$ cat src/rtl/uart_byte_receiver_pkg.sv
// Shared types and defaults for the UART byte receiver.
// Pulled in by the receiver top and its testbench.
package uart_byte_receiver_pkg;

  localparam int OVERSAMPLE_DEFAULT = 16;

  typedef enum logic [2:0] {
    IDLE,
    START,
    DATA,
    STOP,
    BREAK
  } UartRxState_t;

endpackage

$ cat src/rtl/uart_byte_receiver_if.sv
// Bundles the RX line and the byte strobe bus feeding the escape-sequence parser.
// The slave modport is the receiver side; the master modport is the line driver / consumer side.
interface uart_byte_receiver_if;

  logic       rxd;
  logic [7:0] data;
  logic       dataReady;
  logic       frameError;
  logic       busy;

  modport slave  (input rxd, output data, output dataReady, output frameError, output busy);
  modport master (output rxd, input data, input dataReady, input frameError, input busy);

endinterface

$ cat src/rtl/uart_byte_receiver_sample_tick.sv
// Oversample prescaler: counts 0..DIV-1 while enabled and pulses o_tick on the last count.
// Dropping i_en clears the count, so every frame starts from a known phase.
module uart_sample_tick #(
  parameter int DIV = 10
) (
  input  logic clk,
  input  logic rst,
  input  logic i_en,
  output logic o_tick
);

  localparam int CW = (DIV > 1) ? $clog2(DIV) : 1;
  localparam logic [CW-1:0] CNT_LAST = CW'(DIV - 1);

  logic [CW-1:0] r_cnt;

  assign o_tick = i_en && (r_cnt == CNT_LAST);

  always_ff @(posedge clk or posedge rst) begin
    if (rst) begin
      r_cnt <= '0;
    end else if (!i_en || o_tick) begin
      r_cnt <= '0;
    end else begin
      r_cnt <= r_cnt + 1'b1;
    end
  end

endmodule

$ cat src/rtl/uart_byte_receiver.sv
// 8N1 UART receiver: synchronizes rxd, majority-votes each bit at mid-period and
// emits one-cycle dataReady / frameError strobes toward the escape-sequence parser.
//   state | meaning
//   IDLE  | waiting for a falling edge on the synchronized line
//   START | qualifying the start bit (glitch rejection)
//   DATA  | shifting in 8 data bits, LSB first
//   STOP  | checking the stop bit
//   BREAK | stop bit was low; waiting for the line to return high
module uart_byte_receiver
  import uart_byte_receiver_pkg::*;
#(
  parameter int CLK_FREQ   = 100_000_000,
  parameter int BAUD       = 115200,
  parameter int OVERSAMPLE = OVERSAMPLE_DEFAULT
) (
  input  logic                 clk,
  input  logic                 rst,
  uart_byte_receiver_if.slave  bus
);

  localparam int DIV = CLK_FREQ / (BAUD * OVERSAMPLE);
  localparam int SW  = $clog2(OVERSAMPLE);
  localparam int M   = OVERSAMPLE / 2;

  localparam logic [SW-1:0] SI_LAST = SW'(OVERSAMPLE - 1);
  localparam logic [SW-1:0] SI_VA   = SW'(M - 1);
  localparam logic [SW-1:0] SI_VB   = SW'(M);
  localparam logic [SW-1:0] SI_DEC  = SW'(M + 1);

  UartRxState_t r_state, w_state_next;

  logic          r_sync1, r_sync2;
  logic [1:0]    r_fill;
  logic          r_rxs_prev;
  logic [SW-1:0] r_si;
  logic [2:0]    r_bitcnt;
  logic [1:0]    r_votes;
  logic [7:0]    r_shift;
  logic [7:0]    r_data;
  logic          r_ready;
  logic          r_ferr;

  logic w_rxs, w_fall, w_busy, w_tick, w_dec, w_bit_end, w_vote;
  logic w_load, w_ferr_set, w_shift_en;

  assign w_rxs     = r_sync2;
  assign w_busy    = (r_state != IDLE);
  assign w_fall    = !w_rxs && r_rxs_prev;
  assign w_dec     = w_tick && (r_si == SI_DEC);
  assign w_bit_end = w_tick && (r_si == SI_LAST);
  assign w_vote    = (r_votes[0] & r_votes[1]) | (r_votes[0] & w_rxs) | (r_votes[1] & w_rxs);

  uart_sample_tick #(.DIV(DIV)) u_tick (
    .clk    (clk),
    .rst    (rst),
    .i_en   (w_busy),
    .o_tick (w_tick)
  );

  always_ff @(posedge clk or posedge rst) begin
    if (rst) r_state <= IDLE;
    else     r_state <= w_state_next;
  end

  always_comb begin
    w_state_next = r_state;
    case (r_state)
      IDLE:    if (w_fall) w_state_next = START;
      START:   if (w_dec && w_vote) w_state_next = IDLE;
               else if (w_bit_end) w_state_next = DATA;
      DATA:    if (w_bit_end && (r_bitcnt == 3'd7)) w_state_next = STOP;
      STOP:    if (w_dec) w_state_next = w_vote ? IDLE : BREAK;
      BREAK:   if (w_rxs) w_state_next = IDLE;
      default: w_state_next = IDLE;
    endcase
  end

  always_comb begin
    w_load     = (r_state == STOP) && w_dec && w_vote;
    w_ferr_set = (r_state == STOP) && w_dec && !w_vote;
    w_shift_en = (r_state == DATA) && w_dec;
  end

  // r_rxs_prev only becomes 1 from a real line sample, so a line held low
  // through reset never looks like a start edge.
  always_ff @(posedge clk or posedge rst) begin
    if (rst) begin
      r_sync1    <= 1'b1;
      r_sync2    <= 1'b1;
      r_fill     <= 2'b00;
      r_rxs_prev <= 1'b0;
    end else begin
      r_sync1    <= bus.rxd;
      r_sync2    <= r_sync1;
      r_fill     <= {r_fill[0], 1'b1};
      r_rxs_prev <= r_fill[1] ? w_rxs : 1'b0;
    end
  end

  always_ff @(posedge clk or posedge rst) begin
    if (rst) begin
      r_si     <= '0;
      r_bitcnt <= 3'd0;
      r_votes  <= 2'b00;
      r_shift  <= 8'h00;
      r_data   <= 8'h00;
      r_ready  <= 1'b0;
      r_ferr   <= 1'b0;
    end else begin
      r_ready <= w_load;
      r_ferr  <= w_ferr_set;
      if (w_load) r_data <= r_shift;
      if (w_shift_en) r_shift <= {w_vote, r_shift[7:1]};

      if (r_state == IDLE)  r_si <= '0;
      else if (w_tick)      r_si <= (r_si == SI_LAST) ? '0 : r_si + 1'b1;

      if (w_tick && (r_si == SI_VA)) r_votes[0] <= w_rxs;
      if (w_tick && (r_si == SI_VB)) r_votes[1] <= w_rxs;

      if (r_state != DATA) r_bitcnt <= 3'd0;
      else if (w_bit_end)  r_bitcnt <= r_bitcnt + 3'd1;
    end
  end

  assign bus.data       = r_data;
  assign bus.dataReady  = r_ready;
  assign bus.frameError = r_ferr;
  assign bus.busy       = w_busy;

endmodule
$ cat src/flat_wrapper.sv
// flat-port wrapper written by rule: the top's interface ports become plain ports
module uart_byte_receiver_flat import uart_byte_receiver_pkg::*;
#(
  parameter int CLK_FREQ   = 100_000_000,
  parameter int BAUD       = 115200,
  parameter int OVERSAMPLE = OVERSAMPLE_DEFAULT
)
  (clk, rst, bus_rxd, bus_data, bus_dataReady, bus_frameError, bus_busy);
  uart_byte_receiver_if bus_i ();
  input  logic clk;
  input  logic rst;
  input wire logic [$bits(bus_i.rxd)-1:0] bus_rxd;
  output wire logic [$bits(bus_i.data)-1:0] bus_data;
  output wire logic [$bits(bus_i.dataReady)-1:0] bus_dataReady;
  output wire logic [$bits(bus_i.frameError)-1:0] bus_frameError;
  output wire logic [$bits(bus_i.busy)-1:0] bus_busy;
  assign bus_i.rxd = bus_rxd;
  assign bus_data = bus_i.data;
  assign bus_dataReady = bus_i.dataReady;
  assign bus_frameError = bus_i.frameError;
  assign bus_busy = bus_i.busy;
  uart_byte_receiver #(.CLK_FREQ(CLK_FREQ), .BAUD(BAUD), .OVERSAMPLE(OVERSAMPLE)) u_core (.clk(clk), .rst(rst), .bus(bus_i));
endmodule
$ cat config.mk
export PLATFORM = asap7
export DESIGN_NAME = uart_byte_receiver_flat
export DESIGN_NICKNAME = d
export VERILOG_FILES = /design/src/rtl/uart_byte_receiver_pkg.sv /design/src/rtl/uart_byte_receiver_if.sv /design/src/rtl/uart_byte_receiver_sample_tick.sv /design/src/rtl/uart_byte_receiver.sv /design/src/flat_wrapper.sv
export SDC_FILE = /design/constraint.sdc
export NUM_CORES = 1
export LEC_CHECK = 0
export BUFFER_PORTS_ARGS = -buffer_cell BUFx2_ASAP7_75t_R
export CORE_ASPECT_RATIO = 1.2
export CORE_MARGIN = 1
export CORE_UTILIZATION = 54
export CORNER = BC
export DETAILED_ROUTE_END_ITERATION = 8
export PLACE_DENSITY = 0.77
export SKIP_CTS_REPAIR_TIMING = 1
export SYNTH_ARGS = -nofsm -noshare
export SYNTH_HDL_FRONTEND = slang
export SYNTH_SLANG_ARGS = --single-unit
$ cat constraint.sdc
# times in ps, capacitances in fF
create_clock -name clk -period 205 [get_ports clk]
set_input_delay 10.25 -clock clk [delete_from_list [all_inputs] [get_ports clk]]
set_output_delay 10.25 -clock clk [all_outputs]
set_load 2 [all_outputs]
$ cat asap7_excerpts/config.mk
# Excerpt of asap7/config.mk
# The design's config.mk overrides what is set with ?=.
export DONT_USE_CELLS          = *x1p*_ASAP7* *xp*_ASAP7*
export DONT_USE_CELLS          += SDF* ICG*
export IO_PLACER_H             ?= M4
export IO_PLACER_V             ?= M5
export MIN_ROUTING_LAYER       ?= M2
export MIN_CLK_ROUTING_LAYER   ?= M4
export MAX_ROUTING_LAYER       ?= M7
$ cat asap7_excerpts/tech.lef
# Excerpt of asap7/lef/asap7_tech_1x_201209.lef
LAYER M2
  TYPE ROUTING ;
  DIRECTION HORIZONTAL ;
  WIDTH 0.018 ;
  PITCH 0.045 0.036 ;
END M2
LAYER M3
  TYPE ROUTING ;
  DIRECTION VERTICAL ;
  PITCH 0.036 ;
  WIDTH 0.018 ;
END M3
LAYER M4
  TYPE ROUTING ;
  DIRECTION HORIZONTAL ;
  PITCH 0.048 ;
  WIDTH 0.024 ;
END M4
LAYER M5
  TYPE ROUTING ;
  DIRECTION VERTICAL ;
  PITCH 0.048 ;
  WIDTH 0.024 ;
END M5
LAYER M6
  TYPE ROUTING ;
  DIRECTION HORIZONTAL ;
  PITCH 0.064 ;
  WIDTH 0.032 ;
END M6
LAYER M7
  TYPE ROUTING ;
  DIRECTION VERTICAL ;
  PITCH 0.064 ;
  WIDTH 0.032 ;
  TYPE ROUTING ;
  DIRECTION VERTICAL ;
END M7
# Excerpt of asap7/lef/asap7sc7p5t_28_R_1x_220121a.lef
SITE asap7sc7p5t
  CLASS CORE ;
  SIZE 0.054 BY 0.270 ;
END asap7sc7p5t
$ cat asap7_excerpts/setRC.tcl
# Excerpt of asap7/setRC.tcl
# Resistance in kohm and capacitance in fF, per um of wire. Final timing uses extracted values instead.
set_layer_rc -layer M2 -resistance 4.62311E-02 -capacitance 1.84542E-01
set_layer_rc -layer M3 -resistance 3.63251E-02 -capacitance 1.53955E-01
set_layer_rc -layer M4 -resistance 2.03083E-02 -capacitance 1.89434E-01
set_layer_rc -layer M5 -resistance 1.93005E-02 -capacitance 1.71593E-01
set_layer_rc -layer M6 -resistance 1.18619E-02 -capacitance 1.76146E-01
set_layer_rc -layer M7 -resistance 1.25311E-02 -capacitance 1.47030E-01
set_wire_rc -signal -resistance 3.23151E-02 -capacitance 1.73323E-01
set_wire_rc -clock -resistance 5.13971E-02 -capacitance 1.44549E-01
$ cat asap7_excerpts/cells.lib
/* Parts of the Liberty data used for synthesis and timing (excerpt, values as in the source). It
   holds, for a selection of cell families, the type with the most instances after synthesis of run
   1. Some cells of the worst setup path after layout of run 1 are included. Delay tables are given
   for some arcs of that path. All files have the units and conditions of the first. Everything else
   is left out. */
/* asap7/lib/NLDM/asap7sc7p5t_INVBUF_RVT_FF_nldm_220122.lib.gz */
library (asap7sc7p5t_INVBUF_RVT_FF_nldm_211120) {
  delay_model : table_lookup;
  capacitive_load_unit (1,ff);
  leakage_power_unit : "1pW";
  time_unit : "1ps";
  voltage_unit : "1V";
  nom_temperature : 0;
  nom_voltage : 0.77;
  operating_conditions (PVT_0P77V_0C) {
    process : 1;
    temperature : 0;
    voltage : 0.77;
  }
  lu_table_template (delay_template_7x7_x1) {
    variable_1 : input_net_transition;
    variable_2 : total_output_net_capacitance;
  }
  cell (INVx1_ASAP7_75t_R) {
    area : 0.04374;
    leakage_power () {
      value : 32.6162;
    }
    pin (Y) {
      direction : output;
      function : "!A";
      timing () {
        related_pin : "A";
        timing_sense : negative_unate;
        timing_type : combinational;
        cell_fall (delay_template_7x7_x1) {
          index_1 ("5, 10, 20, 40, 80, 160, 320");
          index_2 ("0.72, 1.44, 2.88, 5.76, 11.52, 23.04, 46.08");
          values ( \
            "4.69356, 6.37879, 9.72935, 16.3992, 29.7051, 56.2699, 109.458", \
            "5.91043, 7.93671, 11.3697, 17.9746, 31.2557, 57.8164, 110.967", \
            "7.4414, 10.1602, 14.3589, 21.2492, 34.4354, 61.0358, 114.182", \
            "9.35102, 13.0167, 18.6943, 27.2499, 40.9069, 67.4718, 120.526", \
            "11.6061, 16.525, 24.021, 35.6269, 53.035, 80.1167, 133.667", \
            "14.0438, 20.6049, 30.6629, 45.8437, 69.4384, 104.651, 159.314", \
            "15.9662, 24.7547, 38.2493, 58.9832, 90.5531, 137.12, 207.424" \
          );
        }
      }
    }
    pin (A) {
      direction : input;
      capacitance : 0.683716;
      rise_capacitance : 0.683678;
      fall_capacitance : 0.683716;
    }
  }
}
/* asap7/lib/NLDM/asap7sc7p5t_SIMPLE_RVT_FF_nldm_211120.lib.gz */
library (asap7sc7p5t_SIMPLE_RVT_FF_nldm_250407) {
  lu_table_template (delay_template_7x7) {
    variable_1 : input_net_transition;
    variable_2 : total_output_net_capacitance;
  }
  cell (AND2x2_ASAP7_75t_R) {
    area : 0.08748;
    cell_leakage_power : 91.3895;
    leakage_power () {
      value : 91.3895;
    }
    pin (Y) {
      direction : output;
      function : "(A * B)";
      timing () {
        related_pin : "B";
        timing_sense : positive_unate;
        timing_type : combinational;
        cell_rise (delay_template_7x7) {
          index_1 ("5, 10, 20, 40, 80, 160, 320");
          index_2 ("1.44, 2.88, 5.76, 11.52, 23.04, 46.08, 92.16");
          values ( \
            "14.5526, 17.064, 21.3821, 29.3052, 44.6323, 75.0805, 135.871", \
            "16.0074, 18.5079, 22.8394, 30.7643, 46.0984, 76.553, 137.348", \
            "18.674, 21.1732, 25.5252, 33.439, 48.7714, 79.2408, 140.036", \
            "22.2, 24.7497, 29.1523, 37.1895, 52.5519, 83.0027, 143.811", \
            "26.787, 29.3834, 33.8191, 41.8233, 57.2419, 87.7866, 148.593", \
            "32.2677, 35.0826, 39.6322, 47.6557, 62.9111, 93.4601, 154.605", \
            "38.3376, 41.5458, 46.4652, 54.6509, 69.957, 100.328, 161.188" \
          );
        }
      }
    }
    pin (A) {
      direction : input;
      capacitance : 0.565527;
      rise_capacitance : 0.565527;
      fall_capacitance : 0.554236;
    }
    pin (B) {
      direction : input;
      capacitance : 0.577011;
      rise_capacitance : 0.576139;
      fall_capacitance : 0.577011;
    }
  }
}
/* asap7/lib/NLDM/asap7sc7p5t_SEQ_RVT_FF_nldm_220123.lib */
library (asap7sc7p5t_SEQ_RVT_FF_nldm_220123) {
  cell (DFFASRHQNx1_ASAP7_75t_R) {
    area : 0.37908;
    leakage_power () {
      value : 190.671;
    }
    pin (QN) {
      direction : output;
      function : "IQN";
    }
    pin (CLK) {
      direction : input;
      capacitance : 0.503152;
      rise_capacitance : 0.503152;
      fall_capacitance : 0.502958;
    }
    pin (D) {
      direction : input;
      capacitance : 0.623429;
      rise_capacitance : 0.623429;
      fall_capacitance : 0.620511;
    }
    pin (RESETN) {
      direction : input;
      capacitance : 0.802909;
      rise_capacitance : 0.802909;
      fall_capacitance : 0.800303;
    }
    pin (SETN) {
      direction : input;
      capacitance : 1.16446;
      rise_capacitance : 1.16211;
      fall_capacitance : 1.16446;
    }
    ff (IQN,IQNN) {
      clear : "!SETN";
      clocked_on : "CLK";
      next_state : "!D";
      preset : "!RESETN";
    }
  }
}
Word-level counts from Yosys, hierarchy flattened. Cells that the tools add are included.

Add/sub/neg operators: 3. Equal/unequal tests: 16. Mux-type cells: 15. Bitwise logic cells: 5. Reduce and logical (&&, ||, !) cells: 21.

Operators by type and width (number): $mux 3 (9); $pmux 3 s5 (1); $eq 4x4->1 const B (3); $logic_and 1x1->1 (12); $mux 4 (3); $ne 2x1->1 const B (4); $add 6x1->6 const B (1); $eq 3x2->1 const B (2); $eq 3x3->1 const B (2); $eq 6x6->1 const B (1); $mux 6 (1); $reduce_and 5->1 (1); $add 4x1->4 const B (1); $eq 4x3->1 const B (1); $reduce_bool 2->1 (2); $add 3x1->3 const B (1); $and 1x1->1 (3); $eq 3x1->1 const B (1); $logic_not 1->1 (3); $logic_not 3->1 (1); $ne 3x1->1 const B (1); $ne 3x2->1 const B (1); $reduce_bool 3->1 (1); $or 1x1->1 (2); other kinds (2) (2).

Bits in registers: 41. Bits of input ports: 3. Output and inout port bits: 11.

Depth between registers and ports, before layout. Gate-level depths: netlist of run 1.

Word-level depth: 6. Depth in mapped cells: 7.

Cells and area by module. Synthesis of run 1 repeated with hierarchy kept, for this count alone.

Cells, all modules: 181. Area, all modules: 27.950 um2.

By module, submodules not included: uart_byte_receiver (times used 1, cells each 152, area each 23.590 um2); uart_sample_tick (times used 1, cells each 29, area each 4.359 um2).

Worst setup path before layout of run 1. No wires, ideal clock.

Path type: reg-to-reg. Start point: register u_core.u_tick.r_cnt[0]. End point: register u_core.r_votes[1]. Library setup time: 14.7 ps. Arrival time: 200.7 ps. Setup slack: -10.4 ps. Stages on the path, launching flop included: 8. Path buffers: 2. Cells stage by stage: DFFASRHQNx1 > OR2x2 > OR5x1 > BUFx6f > BUFx6f > OR5x1 > NAND2x1 > OA21x2.

Longest elaborated chain between the ends: 3.

RTL lines: start: declaration (RTL line uart_byte_receiver_sample_tick.sv:15) `logic [CW-1:0] r_cnt;`; start signal: assignment (RTL line uart_byte_receiver_sample_tick.sv:25) `r_cnt <= r_cnt + 1'b1;`; $eq 6x6->1 (RTL line uart_byte_receiver_sample_tick.sv:17) `assign o_tick = i_en && (r_cnt == CNT_LAST);`; $logic_and 1x1->1 (RTL line uart_byte_receiver_sample_tick.sv:17); $logic_and 1x1->1 (RTL line uart_byte_receiver.sv:119) `if (w_tick && (r_si == SI_VB)) r_votes[1] <= w_rxs;`; end signal: assignment (RTL line uart_byte_receiver.sv:119); end: declaration (RTL line uart_byte_receiver.sv:37) `logic [1:0] r_votes;`.

Every way passes these cells. A chain may end at the register's enable or synchronous reset.

Final worst setup path of run 1.
Start point: register u_core.u_tick.r_cnt[3]. End point: register u_core.r_bitcnt[2].

Longest elaborated chain between the ends: 4.

RTL lines: $eq 6x6->1 (RTL line uart_byte_receiver_sample_tick.sv:17); $logic_and 1x1->1 (RTL line uart_byte_receiver_sample_tick.sv:17); $logic_and 1x1->1 (RTL line uart_byte_receiver.sv:50) `assign w_bit_end = w_tick && (r_si == SI_LAST);`; $reduce_bool 2->1 (no source line); end signal: assignment (RTL line uart_byte_receiver.sv:122) `else if (w_bit_end) r_bitcnt <= r_bitcnt + 3'd1;`; end: declaration (RTL line uart_byte_receiver.sv:36) `logic [2:0] r_bitcnt;`.

Every way passes these cells.

Use of the excerpt's cells after synthesis of run 1.
Instances and area: DFFASRHQNx1 (number 41, area 15.542 um2); INVx1 (number 23, area 1.006 um2); AND2x2 (number 22, area 1.925 um2); other types (24) (number 100, area 10.556 um2); total (number 186, area 29.029 um2).

Slew, load and delay along the final worst setup path of run 1. Loads are pin plus wire capacitance. Wire resistance can move a delay away from a plain table lookup.

Path type: reg-to-reg. Clock arrival at the launching flip-flop: 39.1 ps.

Arcs: DFFASRHQNx1 (timing arc CLK to QN, edge in and out rise to rise, input wire delay 0.0 ps, input transition 27.1 ps, fanout 2, load capacitance 1.82 fF, cell delay 47.5 ps, output arrival 86.6 ps); INVx1 (timing arc A to Y, edge in and out rise to fall, input wire delay 0.2 ps, input transition 21.0 ps, fanout 2, load capacitance 1.40 fF, cell delay 10.1 ps, output arrival 96.9 ps); OR5x1 (timing arc D to Y, edge in and out fall to fall, input wire delay 0.1 ps, input transition 12.2 ps, fanout 6, load capacitance 4.58 fF, cell delay 45.3 ps, output arrival 142.3 ps); BUFx3 (timing arc A to Y, edge in and out fall to fall, input wire delay 0.6 ps, input transition 32.8 ps, fanout 5, load capacitance 4.54 fF, cell delay 23.0 ps, output arrival 166.0 ps); OR4x1 (timing arc C to Y, edge in and out fall to fall, input wire delay 0.2 ps, input transition 12.1 ps, fanout 2, load capacitance 1.86 fF, cell delay 30.5 ps, output arrival 196.7 ps); XOR2x2 (timing arc B to Y, edge in and out fall to rise, input wire delay 0.1 ps, input transition 16.5 ps, fanout 1, load capacitance 0.68 fF, cell delay 25.9 ps, output arrival 222.7 ps); AND2x2 (timing arc B to Y, edge in and out rise to rise, input wire delay 0.1 ps, input transition 6.7 ps, fanout 1, load capacitance 0.75 fF, cell delay 13.9 ps, output arrival 236.6 ps).

Arrival time: 236.7 ps. Required time: 230.4 ps. Setup slack: -6.2 ps.

==> results of run 1 <==
-- power by group --
part	total (mW)	internal, mW	switching (mW)
combinational	0.211	0.116	0.0952
clock	0.206	0.110	0.0959
sequential	0.246	0.230	0.0165
-- cells by family (layout without fill, tap and decap cells) --
family                    Yosys count  count (layout)  synth area share (%)
other                               1              42                 0.151
DFF                                41              41                  53.5
xor gates and xnor gates            6               6                  3.31
AOI/OAI and AO/OA                  32              32                  12.7
and+or+nand+nor                    75              75                  24.1
buffers and inverters              31              74                  6.18
-- sequential cells by signal, indices dropped and copies added (netlist names), 2 cells and up --
register	flops
u_core.r_votes	2
u_core.r_si	4
u_core.r_state	3
u_core.bus.data	8
u_core.u_tick.r_cnt	6
u_core.r_shift	8
u_core.r_bitcnt	3
u_core.r_fill	2
-- worst max path at each step --
stage                                start            endpoint  slack (ps)  cells after the start
floorplan           u_core.u_tick.r_cnt[0]   u_core.r_shift[7]          -1                      7
CTS                 u_core.u_tick.r_cnt[3]  u_core.r_bitcnt[2]          -6                      6
global placement    u_core.u_tick.r_cnt[0]  u_core.r_bitcnt[2]           3                      6
detailed placement  u_core.u_tick.r_cnt[0]  u_core.r_bitcnt[2]       -0.03                      6
finish              u_core.u_tick.r_cnt[3]  u_core.r_bitcnt[2]          -6                      6
global route        u_core.u_tick.r_cnt[2]  u_core.r_bitcnt[2]          -9                      6
-- area by class of cell --
cell class | count | area, µm²
Clock buffer | 8 | 0.948
Fill cell | 300 | 15.9
Inverter | 24 | 1.06
Multi-Input combinational cell | 113 | 11.6
Sequential cell | 41 | 15.5
Tap cell | 58 | 1.69
Tie cell | 42 | 1.84
Timing Repair Buffer | 42 | 3.41
-- critical path, stage by stage, from the launching register on --
cell and delay, ps:
DFFASRHQNx1 48, INVx1 10, OR5x1 45, BUFx3 23, OR4x1 30, XOR2x2 26
AND2x2 14
-- layout by cell type (no fill, tap or decap), types with 2 or more instances in the layout --
cell type	n
AND2x2	22
OA211x2	2
OA21x2	5
AND3x1	10
AOI21x1	15
DFFASRHQNx1	41
NOR2x1	6
OAI21x1	8
XNOR2x2	3
TIEHIx1	42
AND5x1	2
OR2x2	4
OR4x1	6
OR3x2	3
BUFx3	24
BUFx2	23
BUFx8	2
OR3x1	6
NAND2x1	6
XOR2x2	3
INVx1	23
OR5x1	4
AND4x1	4
-- layer usage --
| metal | GRT usage (%) | vias up |
|---|---|---|
| M1 | - | 742 |
| M2 | 14.1 | 1075 |
| M3 | 15.0 | 84 |
| M4 | 2.01 | 11 |
| M5 | 1.59 | 0 |
| M6 | 0 | 0 |
| M7 | 0 | - |
-- through the flow --
stage               setup TNS (ps)  setup WS [ps]  cells  power, mW  utilization, %
CTS                          -5.93          -5.58    322      0.661            68.6
floorplan                    -8.78          -1.45    227      0.404               -
global route                 -45.3          -9.29    328      0.682            69.5
global placement                 0           3.26    314      0.457            66.8
detailed placement         -0.0308        -0.0308    314      0.458            66.8
finish                       -8.56          -6.24    328      0.663            69.5
==> results.py, run 1 <==
metrics = {
    "status": {
        "status": "finished with violations",
        "violations": "setup timing",
    },
    "setup_path": {
        "worstReg2RegStart": "u_core.u_tick.r_cnt[3]",
        "crit_path_end_kind": "flip-flop",
        "regToRegSetupSlack_ps": -6,
        "critPathLaunchType": "flip-flop",
        "crit_arrival_ps": 237,
        "critPathRequiredTime_ps": 230,
        "worst-r2r-cell-count": 6,
        "worst-path-max-fanout": 6,
        "r2r_end": "u_core.r_bitcnt[2]",
        "critPathKind": "reg -> reg",
    },
    "yosys": {
        "yosys_warnings": 1,
        "ys_types": 27,
        "synthesis.instances": 186,
        "synth_top_flop_cell": "DFFASRHQNx1",
        "ys_seq_area_share_pct": 53.5,
        "avgSynthCellArea_um2": 0.156,
        "synth_top_area_share_pct": 53.5,
        "async_reset_ff_share_pct": 100,
        "synth_common_cells": "DFFASRHQNx1, INVx1, AND2x2",
        "synth_area_um2": 29.0,
        "synth-seq-cells": 41,
        "synth.largest_area_cell": "DFFASRHQNx1",
        "yosysMostFrequentCell": "DFFASRHQNx1",
        "yosys-top-cells-area": "DFFASRHQNx1, AND2x2, AOI21x1, INVx1, OAI21x1",
    },
    "pwr": {
        "leakage_nw": 18.2,
        "power.density_mw_per_mm2": 18400,
        "ir_drop_v": 0.00459,
    },
    "hold_path": {
        "worstHoldEndpoint": "u_core.r_sync1",
        "hp-start": "bus_rxd",
        "whs_path_depth": 4,
        "hold_path_class": "in -> reg",
    },
    "place": {
        "dpl.hpwl_um": 340,
        "post_dp_cell_area_um2": 34.7,
        "io_buffers": 13,
        "gp_congestion": 0.511,
    },
    "route": {
        "viasPerCell": 5.83,
        "wl_per_cell_um": 1.36,
        "drcViolationCount": 0,
        "wl_um": 445,
        "drt_iter0_drc": 34,
        "wl_m4_um": 32,
        "antenna_left": 0,
        "drtPass1Iterations": 4,
        "dr_total_vias": 1912,
        "top_layer": "M5",
        "routed-wl-m3_um": 248,
        "wl_m2_um": 158,
    },
    "sta": {
        "hold_viol": 0,
        "fin_crit_sh_pct": 103,
        "relSlewSlack_pct": 72.4,
        "worst_hold_slack_ps": 2.29,
        "tightest_slew_ps": 88.3,
        "period_minus_slack_ps": 211,
        "setup_ws_ps": -6.24,
        "slew_viol_final": 0,
        "skew_ps": 4.68,
        "rsz0062_at_grt": "yes",
        "timing.fmax_mhz": 4730,
        "finalSetupViolCount": 6,
    },
    "final_layout": {
        "area_growth_pct": 24.5,
        "n_antenna_cell": 0,
        "stdcell_area_um2": 36.1,
        "final_nets": 272,
        "drive_above_1_share_pct": 35.2,
    },
    "floorplanning": {
        "ios": 14,
        "fp.dieArea_um2": 87.2,
        "die_h_um": 10.0,
        "num_rows": 29,
        "coreArea_um2": 52.0,
        "fp.dieW_um": 8.69,
        "initial_core_util_pct": 55.8,
    },
    "clocking": {
        "clkLatencyLatePin_ps": 40,
        "h-tree-depth": 2,
        "clk_pin_slew_worst_paths_ps": 28,
        "clk_path_buf_depth": 2,
        "cts_sinks": 41,
        "clock-root-buffer": "BUFx2",
        "cts_tree": "built",
        "cts_inserted_buffers": 5,
    },
    "global_routing": {
        "grt-ovfl-total": 0,
        "grt_pass1_vias": 1820,
        "grt_pass1_wl_um": 776,
        "grt_max_degree": 22,
        "grt_use_total_pct": 6.75,
    },
    "job": {
        "maxCapViolCount": 0,
    },
}
Power figures use the tool's default switching activity.
==> inputs of run 2 (changes only) <==
- CORE_UTILIZATION: 54 -> 50
- PLACE_DENSITY: 0.77 -> 0.72
- REMOVE_ABC_BUFFERS: default -> 1
==> run 2 against run 1 <==
The flow still finishes with violations (setup timing). Worst setup slack improved by 1.1 ps. Utilization fell by 4.5 points. Die area rose by 6.2%. Sequential share of layout area fell by 0.29 points. First-iteration DRC count fell by 12%. Critical path depth did not move. Sequential power barely moved. Largest cell class unchanged.
==> results.py, run 2 (synthesis results as in run 1) <==
metrics = {
    "route": {
        "routed-wl-m3_um": 240,
        "wl_m2_um": 157,
        "dr_total_vias": 1892,
        "wl_m4_um": 38,
        "wl_per_cell_um": 1.34,
        "drcViolationCount": 0,
        "viasPerCell": 5.68,
        "wl_um": 447,
        "drtPass1Iterations": 3,
        "antenna_left": 0,
        "drt_iter0_drc": 30,
    },
    "final_layout": {
        "area_growth_pct": 25.4,
        "fillers": 303,
        "n_antenna_cell": 0,
        "layout_common_cells": "TIEHIx1, DFFASRHQNx1, BUFx3",
        "layout_commonest_cell": "TIEHIx1",
        "seq_area_um2": 15.5,
        "utilization_pct": 65.0,
        "stdcell_area_um2": 36.4,
        "multi_input_area_um2": 11.7,
        "drive_above_1_share_pct": 36.3,
        "finalNonFillerCells": 333,
        "final_nets": 276,
    },
    "setup_path": {
        "critPathKind": "reg -> reg",
        "regToRegSetupSlack_ps": -5,
        "critPathRequiredTime_ps": 231,
        "max_stage_delay_ps": 47,
        "critPathLaunchType": "flip-flop",
        "worstReg2RegStart": "u_core.u_tick.r_cnt[0]",
        "r2r_end": "u_core.r_bitcnt[2]",
        "crit_arrival_ps": 236,
        "worst_path_max_delay_cell": "DFFASRHQNx1",
        "worst-r2r-cell-count": 6,
        "crit_chain": "OR2x2 > OR5x1 > BUFx3 > OR4x1 > XOR2x2 > AND2x2",
        "crit_start": "u_core.u_tick.r_cnt[0]",
        "crit_path_end_kind": "flip-flop",
        "crit_path_end": "u_core.r_bitcnt[2]",
        "worst-path-max-fanout": 6,
    },
    "sta": {
        "period_minus_slack_ps": 210,
        "tightest_slew_ps": 55.8,
        "hold_viol": 0,
        "finalSetupViolCount": 5,
        "timing.fmax_mhz": 4760,
        "slew_viol_final": 0,
        "skew_ps": 3.59,
        "fin_crit_sh_pct": 103,
        "worst_hold_slack_ps": 2.10,
        "setup_ws_ps": -5.13,
        "rsz0062_at_grt": "yes",
        "relSlewSlack_pct": 82.6,
    },
    "clocking": {
        "cts_inserted_buffers": 5,
        "clk_path_buf_depth": 2,
        "clock-root-buffer": "BUFx2",
        "h-tree-depth": 2,
        "cts_tree": "built",
        "clkLatencyLatePin_ps": 38,
        "clk_pin_slew_worst_paths_ps": 25,
        "cts_sinks": 41,
    },
    "global_routing": {
        "grt_use_m2_pct": 12.9,
        "gr-usage-m4_pct": 2.04,
        "grt_use_total_pct": 6.14,
        "grtUsagem3_pct": 13.0,
        "grt_max_degree": 25,
        "grt-ovfl-total": 0,
        "top_usage_layer": "M3",
        "grt_pass1_vias": 1688,
        "grt_pass1_wl_um": 742,
    },
    "pwr": {
        "ir_drop_v": 0.00584,
        "leakage_nw": 18.7,
        "power.total_mw": 0.613,
        "power.density_mw_per_mm2": 16900,
    },
    "floorplanning": {
        "num_rows": 30,
        "die_h_um": 10.3,
        "coreArea_um2": 56.0,
        "fp.dieW_um": 8.96,
        "fp.dieArea_um2": 92.6,
        "ios": 14,
        "initial_core_util_pct": 51.8,
    },
    "place": {
        "place_inst": 314,
        "gp_congestion": 0.519,
        "io_buffers": 13,
        "dpl.hpwl_um": 332,
        "post_dp_cell_area_um2": 34.7,
    },
    "status": {
        "status": "finished with violations",
        "violations": "setup timing",
    },
    "job": {
        "maxCapViolCount": 0,
    },
    "hold_path": {
        "hold_path_class": "in -> async",
    },
}
[run 2: layout make-up]
type	instances	share of cell area, %
inverter	24	2.92
timing repair buffer	46	10.7
tie	42	5.05
multi-input combinational	113	32.2
sequential	41	42.7
clock buffer	7	1.68
tap	60	4.81
[run 2: how the worst min path moves through the flow]
| stage | start | endpoint | cells past startpoint |
|---|---|---|---|
| floorplan | bus_rxd | u_core.r_sync1 | 0 |
| global placement | bus_rxd | u_core.r_sync1 | 1 |
| detailed placement | bus_rxd | u_core.r_sync1 | 1 |
| CTS | bus_rxd | u_core.r_sync1 | 1 |
| global route | rst | u_core.u_tick.r_cnt[4] | 4 |
| finish | rst | u_core.u_tick.r_cnt[4] | 4 |
[run 2: metal layers]
metal  part of all wire [%]  vias to the layer above
M6                        0                        0
M7                        0                        -
M5                      2.2                        0
M1                        -                      749
M4                      8.5                       10
M3                       54                       85
M2                       35                     1048
[run 2: critical path: cells and delay by family, from the launching register on]
family / cells / cell delay (ps)
xor gates and xnor gates: 1 / 25
buffers and inverters: 1 / 21
DFF: 1 / 47
and+or+nand+nor: 4 / 103
[run 2: per-stage QoR]
step,TNS (ps),setup slack (ps)
after CTS,-18.2,-11.9
final,-10.9,-5.13
after detailed placement,-8.17,-6.68
after global placement,-4.74,-4.74
after floorplan,-678,-38.6
after global routing,-51.6,-8.25
[run 2: power by group]
part,switching [mW],total (mW),internal (mW)
combinational,0.0971,0.216,0.119
sequential,0.0165,0.246,0.230
clock,0.0900,0.151,0.0611
==> inputs of run 3 (changes only) <==
- CELL_PAD_IN_SITES_DETAIL_PLACEMENT: default -> 0
- CELL_PAD_IN_SITES_GLOBAL_PLACEMENT: default -> 1
- CORE_UTILIZATION: 50 -> 45
- PLACE_DENSITY: 0.72 -> default
- PLACE_DENSITY_LB_ADDON: default -> 0.1
==> run 3 against run 2 <==
The flow still finishes with violations (setup timing). Hold slack improved by 3.7 ps. Utilization decreased by 5.9 points. Critical path type unchanged. Combinational power about the same. Routed wire length increased by 5.1%. Largest cell class unchanged. Non-clock buffer count unchanged. Die area increased by 8.7%. Total power increased by 6.3%. Global-route usage increased by 0.10 points. Clock power increased by 24%. Count of clock-buffer cells in the layout decreased by 1. Register-to-register slack got worse by 2 ps.
==> results.py, run 3 (synthesis results as in run 1) <==
metrics = {
    "status": {
        "status": "finished with violations",
        "violations": "setup timing",
    },
    "sta": {
        "worst_hold_slack_ps": 5.78,
        "period_minus_slack_ps": 212,
        "timing.fmax_mhz": 4720,
        "relSlewSlack_pct": 72.8,
        "setup_ws_ps": -6.97,
        "slew_viol_final": 0,
        "fin_crit_sh_pct": 103,
        "rsz0062_at_grt": "yes",
        "hold_viol": 0,
        "tightest_slew_ps": 87.2,
        "finalSetupViolCount": 15,
        "skew_ps": 4.00,
    },
    "clocking": {
        "h-tree-depth": 2,
        "cts_tree": "built",
        "clock-root-buffer": "BUFx2",
        "clk_pin_slew_worst_paths_ps": 31,
        "cts_inserted_buffers": 5,
        "cts_sinks": 41,
        "clk_path_buf_depth": 2,
        "clkLatencyLatePin_ps": 41,
    },
    "route": {
        "drtPass1Iterations": 4,
        "antenna_left": 0,
        "drcViolationCount": 0,
        "viasPerCell": 5.65,
        "wl_m4_um": 22,
        "routed-wl-m3_um": 243,
        "wl_um": 470,
        "dr_total_vias": 1910,
        "wl_m2_um": 189,
        "wl_per_cell_um": 1.39,
        "drt_iter0_drc": 43,
    },
    "setup_path": {
        "critPathRequiredTime_ps": 234,
        "cp.depth": 6,
        "regToRegSetupSlack_ps": -7,
        "worstReg2RegStart": "u_core.u_tick.r_cnt[0]",
        "critPathLaunchType": "flip-flop",
        "cp_top_family": "simple AND/OR/NAND/NOR gates",
        "crit_arrival_ps": 241,
        "worst-path-max-fanout": 6,
        "worst_path_max_delay_cell": "DFFASRHQNx1",
        "crit_chain": "OR2x2 > OR5x1 > BUFx6f > OR4x1 > XOR2x2 > AND2x2",
        "worst-r2r-cell-count": 6,
        "crit_path_end_kind": "flip-flop",
        "r2r_end": "u_core.r_bitcnt[2]",
        "crit_buf_inv": 1,
        "max_stage_delay_ps": 48,
        "critPathKind": "reg -> reg",
    },
    "global_routing": {
        "grt_pass1_vias": 1740,
        "grt_max_degree": 30,
        "grt-ovfl-total": 0,
        "grt_pass1_wl_um": 795,
        "grt_use_total_pct": 6.24,
    },
    "pwr": {
        "leakage_nw": 20.0,
        "power.total_mw": 0.652,
        "power.density_mw_per_mm2": 17500,
        "ir_drop_v": 0.00382,
    },
    "place": {
        "io_buffers": 13,
        "dpl.hpwl_um": 350,
        "place_ws_ps": -3.01,
        "gp_congestion": 0.537,
    },
    "job": {
        "maxCapViolCount": 0,
    },
    "floorplanning": {
        "num_rows": 32,
        "fp.dieArea_um2": 101,
        "die_h_um": 10.8,
        "coreArea_um2": 63.0,
        "ios": 14,
        "fp.dieW_um": 9.33,
        "initial_core_util_pct": 46.1,
    },
    "final_layout": {
        "multi_input_area_um2": 12.2,
        "drive_above_1_share_pct": 36.9,
        "fillers": 367,
        "area_growth_pct": 28.2,
        "seq_area_um2": 15.5,
        "final_nets": 276,
        "layout_common_cells": "TIEHIx1, DFFASRHQNx1, BUFx2, BUFx3, INVx1",
        "layout_commonest_cell": "TIEHIx1",
        "n_antenna_cell": 0,
    },
    "hold_path": {
        "hold_path_class": "in -> async",
    },
}
[run 3: cell types whose count changed in the layout (fill, tap and decap cells not counted)]
cell    delta
INVx5      +2
BUFx8      -1
BUFx3      -2
AND2x2     -8
BUFx12     +1
OR4x1      -1
BUFx6f     +1
OR4x2      +1
AND2x4     +8
[run 3: stage by stage]
stage / std cells / utilization [%] / instance area (µm²) / TNS [ps]
after detailed placement: 322 / 56.0 / 35.3 / -3.01
after CTS: 330 / 57.3 / 36.1 / -37.0
after global routing: 338 / 59.1 / 37.2 / -117
after floorplan: 220 / - / 30.1 / -678
after global placement: 322 / 56.0 / 35.3 / -2.06
final: 338 / 59.1 / 37.2 / -41.4
[run 3: metal layers]
| metal | part of all wire, % | global-route usage, % |
|---|---|---|
| M7 | 0 | 0 |
| M3 | 52 | 12.7 |
| M5 | 3.2 | 2.30 |
| M6 | 0 | 0 |
| M2 | 40 | 13.6 |
| M4 | 4.7 | 1.98 |
[run 3: where the power goes]
part,total [mW],leakage (nW),switching (mW),internal (mW)
Sequential,0.246,4.27,0.0156,0.230
Clock,0.187,0.609,0.112,0.0754
Combinational,0.219,15.1,0.0977,0.121
Total,0.652,20.0,0.225,0.427
[run 3: how the worst max path moves through the flow]
stage	slack [ps]	startpoint	end
3_5_place_dp	-3	u_core.u_tick.r_cnt[2]	u_core.r_bitcnt[2]
5_1_grt	-12	u_core.u_tick.r_cnt[0]	u_core.r_bitcnt[2]
4_1_cts	-8	u_core.u_tick.r_cnt[2]	u_core.r_bitcnt[2]
3_3_place_gp	-2	u_core.u_tick.r_cnt[2]	u_core.r_bitcnt[2]
6_report	-7	u_core.u_tick.r_cnt[0]	u_core.r_bitcnt[2]
2_1_floorplan	-39	u_core.u_tick.r_cnt[0]	u_core.r_shift[6]
[run 3: final cells by class]
type	instances	area share (%)
Tie cell	42	4.94
Clock buffer	6	1.61
Multi-Input combinational cell	113	32.7
Tap cell	64	5.01
Clock inverter	2	0.548
Timing Repair Buffer	46	10.5
Sequential cell	41	41.8
Inverter	24	2.86
[run 3: worst register-to-register path, stage delays in order (launching register included)]
cell and delay (ps):
DFFASRHQNx1 48, OR2x2 19, OR5x1 44, BUFx6f 21, OR4x1 30, XOR2x2 25
AND2x2 14
